<file path="src/rtl/int_event_capture.sv">
// +--------------------------------------------------------------------------+
// | int_event_capture: rising-edge interrupt capture into a timestamped FIFO  |
// | Revision: 1.0                                                             |
// +--------------------------------------------------------------------------+
`default_nettype none

module int_event_capture #(
  parameter int WIDTH = 56,
  parameter int DEPTH = 8,
  parameter int TS_W  = 32
) (
  input  logic                     clk,
  input  logic                     rst_b,
  input  logic [WIDTH-1:0]         interrupt,
  input  logic [WIDTH-1:0]         int_mask,
  output logic                     evt_valid,
  input  logic                     evt_ready,
  output logic [$clog2(WIDTH)-1:0] evt_idx,
  output logic [TS_W-1:0]          evt_ts,
  output logic                     lost_flag,
  input  logic                     lost_clr
);

  localparam int IDX_W = $clog2(WIDTH);
  localparam int PTR_W = $clog2(DEPTH);

  logic [WIDTH-1:0] int_q;
  logic             armed;
  logic [TS_W-1:0]  ts_cnt;
  logic [WIDTH-1:0] pending;
  logic [TS_W-1:0]  line_ts [WIDTH];

  logic [IDX_W-1:0] fifo_idx [DEPTH];
  logic [TS_W-1:0]  fifo_ts  [DEPTH];
  logic [PTR_W:0]   wr_ptr;
  logic [PTR_W:0]   rd_ptr;

  logic [WIDTH-1:0] rise;
  logic [WIDTH-1:0] clr_vec;
  logic             sel_any;
  logic [IDX_W-1:0] sel_idx;
  logic [TS_W-1:0]  sel_ts;
  logic             fifo_empty;
  logic             fifo_full;
  logic             push;
  logic             pop;
  logic             loss;

  // armed stays low for the first cycle after reset so a line already high is absorbed into int_q
  assign rise = interrupt & ~int_q & int_mask & {WIDTH{armed}};

  // Descending scan leaves the lowest-index pending line selected
  always_comb begin
    sel_any = 1'b0;
    sel_idx = '0;
    sel_ts  = '0;
    for (int i = WIDTH - 1; i >= 0; i--) begin
      if (pending[i]) begin
        sel_any = 1'b1;
        sel_idx = IDX_W'(i);
        sel_ts  = line_ts[i];
      end
    end
  end

  assign fifo_empty = (wr_ptr == rd_ptr);
  assign fifo_full  = (wr_ptr[PTR_W] != rd_ptr[PTR_W]) &&
                      (wr_ptr[PTR_W-1:0] == rd_ptr[PTR_W-1:0]);
  assign pop        = evt_valid & evt_ready;
  assign push       = sel_any & (~fifo_full | pop);

  always_comb begin
    clr_vec = '0;
    for (int i = 0; i < WIDTH; i++) begin
      clr_vec[i] = push && (sel_idx == IDX_W'(i));
    end
  end

  assign loss = |(rise & pending & ~clr_vec);

  always_ff @(posedge clk or negedge rst_b) begin
    if (!rst_b) begin
      int_q     <= '0;
      armed     <= 1'b0;
      ts_cnt    <= '0;
      pending   <= '0;
      lost_flag <= 1'b0;
      wr_ptr    <= '0;
      rd_ptr    <= '0;
      for (int i = 0; i < WIDTH; i++) begin
        line_ts[i] <= '0;
      end
    end else begin
      int_q  <= interrupt;
      armed  <= 1'b1;
      ts_cnt <= ts_cnt + TS_W'(1);
      for (int i = 0; i < WIDTH; i++) begin
        // An edge landing on the cycle its line is pushed starts a fresh event
        if (rise[i] && (!pending[i] || clr_vec[i])) begin
          pending[i] <= 1'b1;
          line_ts[i] <= ts_cnt;
        end else if (clr_vec[i]) begin
          pending[i] <= 1'b0;
        end
      end
      if (loss) begin
        lost_flag <= 1'b1;
      end else if (lost_clr) begin
        lost_flag <= 1'b0;
      end
      if (push) begin
        wr_ptr <= wr_ptr + (PTR_W+1)'(1);
      end
      if (pop) begin
        rd_ptr <= rd_ptr + (PTR_W+1)'(1);
      end
    end
  end

  always_ff @(posedge clk) begin
    if (push) begin
      fifo_idx[wr_ptr[PTR_W-1:0]] <= sel_idx;
      fifo_ts[wr_ptr[PTR_W-1:0]]  <= sel_ts;
    end
  end

  assign evt_valid = ~fifo_empty;
  assign evt_idx   = evt_valid ? fifo_idx[rd_ptr[PTR_W-1:0]] : '0;
  assign evt_ts    = evt_valid ? fifo_ts[rd_ptr[PTR_W-1:0]]  : '0;

endmodule

`default_nettype wire

</file>
<file path="config.mk">
export PLATFORM = ihp-sg13g2
export DESIGN_NAME = int_event_capture
export DESIGN_NICKNAME = d
export VERILOG_FILES = /design/src/rtl/int_event_capture.sv
export SDC_FILE = /design/constraint.sdc
export NUM_CORES = 2
export LEC_CHECK = 0
export BUFFER_PORTS_ARGS = -buffer_cell sg13g2_buf_2
export CAP_MARGIN = 10
export CORE_ASPECT_RATIO = 1.1
export CORE_MARGIN = 20
export CORE_UTILIZATION = 55
export CTS_BUF_LIST = sg13g2_buf_2
export DETAILED_ROUTE_END_ITERATION = 6
export PLACE_DENSITY_LB_ADDON = 0.25
export SLEW_MARGIN = 20
export SYNTH_ARGS = -nofsm -noshare
export SYNTH_HDL_FRONTEND = slang
export SYNTH_SLANG_ARGS = --single-unit
</file>
<file path="constraint.sdc">
create_clock -name clk -period 3.3 [get_ports clk]
set_clock_uncertainty 0.15 [all_clocks]
set_input_delay 0.66 -clock clk [delete_from_list [all_inputs] [get_ports clk]]
set_output_delay 0.66 -clock clk [all_outputs]
set_load 0.01 [all_outputs]
</file>
# Word level (Yosys, flattened, before mapping)
# Memories as Yosys holds them, arrays and structs flattened.
# Cells that the tools add are included.
# word_totals
register_bits,1946
latchBits,0
ram_bits,304
romBits,0
out_inout_bits,40
memories,2
# op_classes
addsub,3
n_mul,0
n_div,0
order_cmp,0
n_eq_ne,58
shift,0
muxes,286
bitwise,12
n_reduce_logical,284
# mem_list
memory,depth,width,rd,rd_ports_with_merged_regs,write_ports,line,rtl
fifo_ts,8,32,1,0,1,34,logic [TS_W-1:0] fifo_ts [DEPTH];
fifo_idx,8,6,1,0,1,33,logic [IDX_W-1:0] fifo_idx [DEPTH];
# op_table
op,count
$mux W32,57
$mux W6,57
$and A56 B56 Y56,5
$mux W1,172
$eq A6 B6 Y1 const B,24
$reduce_bool A2 Y1,57
$logic_and A1 B1 Y1,113
$not A56 Y56,2
$eq A6 B5 Y1 const B,16
$logic_not A1 Y1,56
$logic_or A1 B1 Y1,56
$reduce_or A56 Y1,1
$eq A6 B4 Y1 const B,8
$add A32 B1 Y32 const B,1
$eq A6 B3 Y1 const B,4
$eq A6 B2 Y1 const B,2
$add A4 B1 Y4 const B,2
$eq A6 B1 Y1 const B,1
$logic_not A6 Y1,1
$eq A4 B4 Y1,1
$eq A3 B3 Y1,1
$and A1 B1 Y1,2
$not A1 Y1,2
$ne A1 B1 Y1,1
$or A1 B1 Y1,1

# Depth between registers and ports, before layout
# depth
word_depth,62
depth_mapped,19
mapped_depth_nobuf,11

# Worst setup path after synthesis
# No wires, ideal clock.
# synth_timing
path_type,reg2reg
start,register ts_cnt[3]
end,register ts_cnt[31]
setup_time_ns,0.125
arrival_ns,1.995
required_ns,3.025
setup_slack_ns,1.030
stages_incl_launch_ff,17
path_buffers,5
period_less_slack_ns,2.270
path_cell_list,dfrbpq_1 > buf_8 > and4_1 > buf_8 > nand4_1 > nor2_2 > nand3_1 > nor2_2 > nand3_1 > buf_4 > nor3_2 > and3_1 > buf_8 > and3_2 > buf_8 > nand4_1 > xnor2_1
# synth_between
elab_chain_len,1
# synth_rtl
element,line,rtl
"start, declared",29,logic [TS_W-1:0] ts_cnt;
"start signal, assigned",96,ts_cnt <= ts_cnt + TS_W'(1);
$add A32 B1 Y32,96,
# Every way passes these cells.
# A chain may end at the register's enable or synchronous reset.

# Worst setup path in the final report
# layout_timing
start,register pending[15]
end,register line_ts[541] in the netlist's numbering
# layout_between
elab_chain_len,20
# layout_rtl
element,line,rtl
"start, declared",30,logic [WIDTH-1:0] pending;
"start signal, assigned",86,pending <= '0;
"start signal, assigned by index",100,pending[i] <= 1'b1;
"start signal, assigned by index",103,pending[i] <= 1'b0;
$mux W6 or $mux W1 (tied branches) (16 in a row),58,if (pending[i]) begin
$eq A6 B6 Y1 or $and A1 B1 Y1 (tied branches),"75, 70",
$logic_and A1 B1 Y1 *,75,clr_vec[i] = push && (sel_idx == IDX_W'(i));
$logic_or A1 B1 Y1 *,99,if (rise[i] && (!pending[i] || clr_vec[i])) begin
$logic_and A1 B1 Y1 *,99,
"end signal, assigned by index",101,line_ts[i] <= ts_cnt;
"end, declared",31,logic [TS_W-1:0] line_ts [WIDTH];
# Mark *: on every way between the ends. The rest lies on a longest branch, timed or not.

==> metrics.csv <==
stage,metric,value,unit
run_status,outcome,"finished, violations left",
run_status,violations,max-fanout violations,
grt,grt_max_degree,17,
yosys,yosysSeqAreaShare,0.566,
cts,cts_max_level,7,
route,wl_metal4,36900,um
finish,final_area,215000,sq um
yosys,synth_cell_types,37,
cts,cts-buffers-inserted,659,
cts,cts_root_buffer,buf_2,
die,boundaryPins,156,
pwr,internal_power,49.9,mW
cts,clkTransAtPathRegs,0.06,ns
grt,grt_pass1_vias,85700,
sta,maxSlewViolCount,0,
pwr,power_frac_comb,0.189,
critical_path,timing.setup.critical_path_class,flip-flop to flip-flop,
critical_path,cp-start-kind,flip-flop,
critical_path,endpoint_kind,flip-flop,
critical_path,max_stage_delay,0.41,ns
route,wl_per_cell,42.3,um
hold_path,hp-class,flip-flop to flip-flop,
sta,setup_ws,0.0389,ns
grt,use_metal4,0.0136,
pwr,switching_share,0.238,
pwr,clkPwrFrac,0.175,
cts,clk_latency,1.03,ns
route,drc,0,
finish,fin_cells,12000,
die,rows,164,
sta,finalCriticalPeriod,3.26,ns
pwr,p_switching,15.6,mW
route,wirelength,508000,um
critical_path,cp.arrival,3.98,ns
die,taps,0,
critical_path,cp_max_fo,8,
cts,cts_tree,done,
route,drtPass1Iterations,5,
place,placed_cells,10900,
finish,drive_above_1_share,0.112,
die,dieArea,404000,sq um
yosys,ys_warn_count,1,
grt,grt_overflow,0,
sta,max_freq,307,MHz
die,die_w,608,um
route,drtAntennaViolNets,0,
route,detailroute.via_count,85700,
sta,finalSetupViolCount,0,
sta,hold_viol,0,
critical_path,cp_common_cell,buf_1,
sta,maxSlewHeadroom,0.659,
cts,cts.path.max_buffers,4,
pwr,p_leak,9790,nW
critical_path,crit_chain,or2_1 -> buf_1 -> nor2_1 -> a21o_1 -> a221oi_1 -> nand3_1 -> o21ai_1 -> buf_1 -> nor2b_1 -> buf_4 -> buf_2 -> mux2_1,
grt,grt.metal3_usage,0.257,
route,via_per_inst,7.13,
finish,area_growth,10.4,%
finish,nets,11900,
finish,final_common_cell,dfrbpq_1,
yosys,syn_inst,9627,
yosys,ys_seq_elements,2250,
place,dp_slack,-0.389,ns
pwr,ir_drop,0.0127,V
grt,track_usage,0.155,
sta,holdWs,0.138,ns
sta,drv_fanout,2,
critical_path,worst_ep_required_time,4.02,ns
place,io_buffers,155,
finish,most-common-layout-cells,"dfrbpq_1, mux2_1, buf_1",
yosys,syn-mean-instance-area,20.2,sq um
place,dpl.hpwl,400000,um
die,core,352000,sq um
finish,fillCellCount,17200,
route,metal2_length,237000,um
sta,final.period_utilization,0.988,
pwr,p_seq_frac,0.636,
yosys,synth_area,195000,sq um
yosys,ys.flop_type,dfrbpq_1,
grt,grt_pass1_wl,719000,um
grt,antenna_found_initial,7,
die,start_util,0.554,
route,metal3_length,231000,um
route,drt-initial-drc-count,7024,
sta,fin_setup_tns,0,ns
finish,final_util,0.611,
grt,grt.busiest_layer,Metal2,
pwr,power.density,304,nW/um^2
die,dieHeight,664,um
grt,metal2_usage,0.358,
critical_path,cpMaxStageDelayCell,nor2b_1,
place,gp_congestion,0.584,
sta,worst_pin_slew,0.856,ns
place,dpl_cell_area,203000,sq um
pwr,totalPowerFinal,65.5,mW
job,maxCapViolCount,0,
cts,cts_sinks,2250,
[power groups by stage]
stage          Combinational (mW)  Sequential [mW]  Clock, mW
3_3_place_gp                 11.5             42.1          0
5_1_grt                      13.2             41.8       12.3
4_1_cts                      12.0             41.6       11.0
6_report                     12.3             41.6       11.5
3_5_place_dp                 11.7             42.2          0
2_1_floorplan                7.39             41.8          0
[cell type report]
type | instances | area (sq um) | share of cell area
tie | 305 | 2210 | 0.0103
clock inverter | 261 | 1470 | 0.00682
multi-input combinational | 5956 | 72400 | 0.337
inverter | 321 | 1750 | 0.00816
clock buffer | 673 | 6110 | 0.0284
timing repair buffer | 2249 | 20800 | 0.0969
sequential | 2250 | 110000 | 0.513
antenna | 4 | 21.8 | 0.000101
[synth_stat cells, types with 83 or more instances]
master,number,area (sq um)
a21oi_1,412,3740
a221oi_1,295,4280
a22oi_1,207,2250
buf_1,637,4620
buf_2,213,1930
buf_4,184,2670
dfrbpq_1,2250,110000
inv_1,319,1740
mux2_1,1611,29200
nand2_1,825,5990
nand2b_1,302,2740
nand3_1,102,925
nand4_1,136,1480
nor2_1,217,1570
nor2b_1,192,1740
nor3_1,83,753
o21ai_1,1106,10000
or2_1,94,853
[worst max-delay path, delay by kind of cell, from the launching register on]
kind | cells | cell delay [ns]
flip-flops | 1 | 0.31
AO/OA/AOI/OAI | 3 | 0.72
AND/OR/NAND/NOR | 4 | 1.00
multiplexers | 1 | 0.17
buffers and inverters | 4 | 0.76
[state kept, by name, summed over array words and instances (netlist names)]
register and count:
armed 1, fifo_idx 48, fifo_ts 256, int_q 56
line_ts 1792, lost_flag 1, pending 56, rd_ptr 4
ts_cnt 32, wr_ptr 4
[path summary, 6_finish.rpt]
path	from	slack (ns)	depth (start not counted)	end
min	line_ts[1322]	0.14	2	line_ts[1322]
min reg2reg	line_ts[1322]	0.14	2	line_ts[1322]
max in group asynchronous	rst_b	1.53	6	line_ts[1208]
max	pending[15]	0.04	12	line_ts[541]
min in group asynchronous	rst_b	0.53	3	line_ts[1316]
max reg2reg	pending[15]	0.04	12	line_ts[541]
[cells by family after synthesis]
kind of cell              count (synthesis)  synth area share
AOI/OAI and AO/OA                      2058             0.107
xor gates and xnor gates                 43           0.00320
buffers and inverters                  1420            0.0642
DFF                                    2250             0.566
muxes                                  1687             0.165
other                                     1         0.0000372
and+or+nand+nor                        2168            0.0953
[metal layers]
layer / vias up / share of wire
Metal5: - / 0.0062
Metal4: 133 / 0.072
Metal3: 3738 / 0.45
Metal2: 42100 / 0.47
Metal1: 39700 / -
[timing repair]
action / in CTS / in global routing
gates resized for setup: 51 / 104
endpoints found under the setup margin: 130 / 462
setup buffers: 3 / 24
pin swaps: 7 / 39
hold buffers: 167 / 25
endpoints found under the hold margin: 139 / 24
Power figures use the tool's default switching activity.
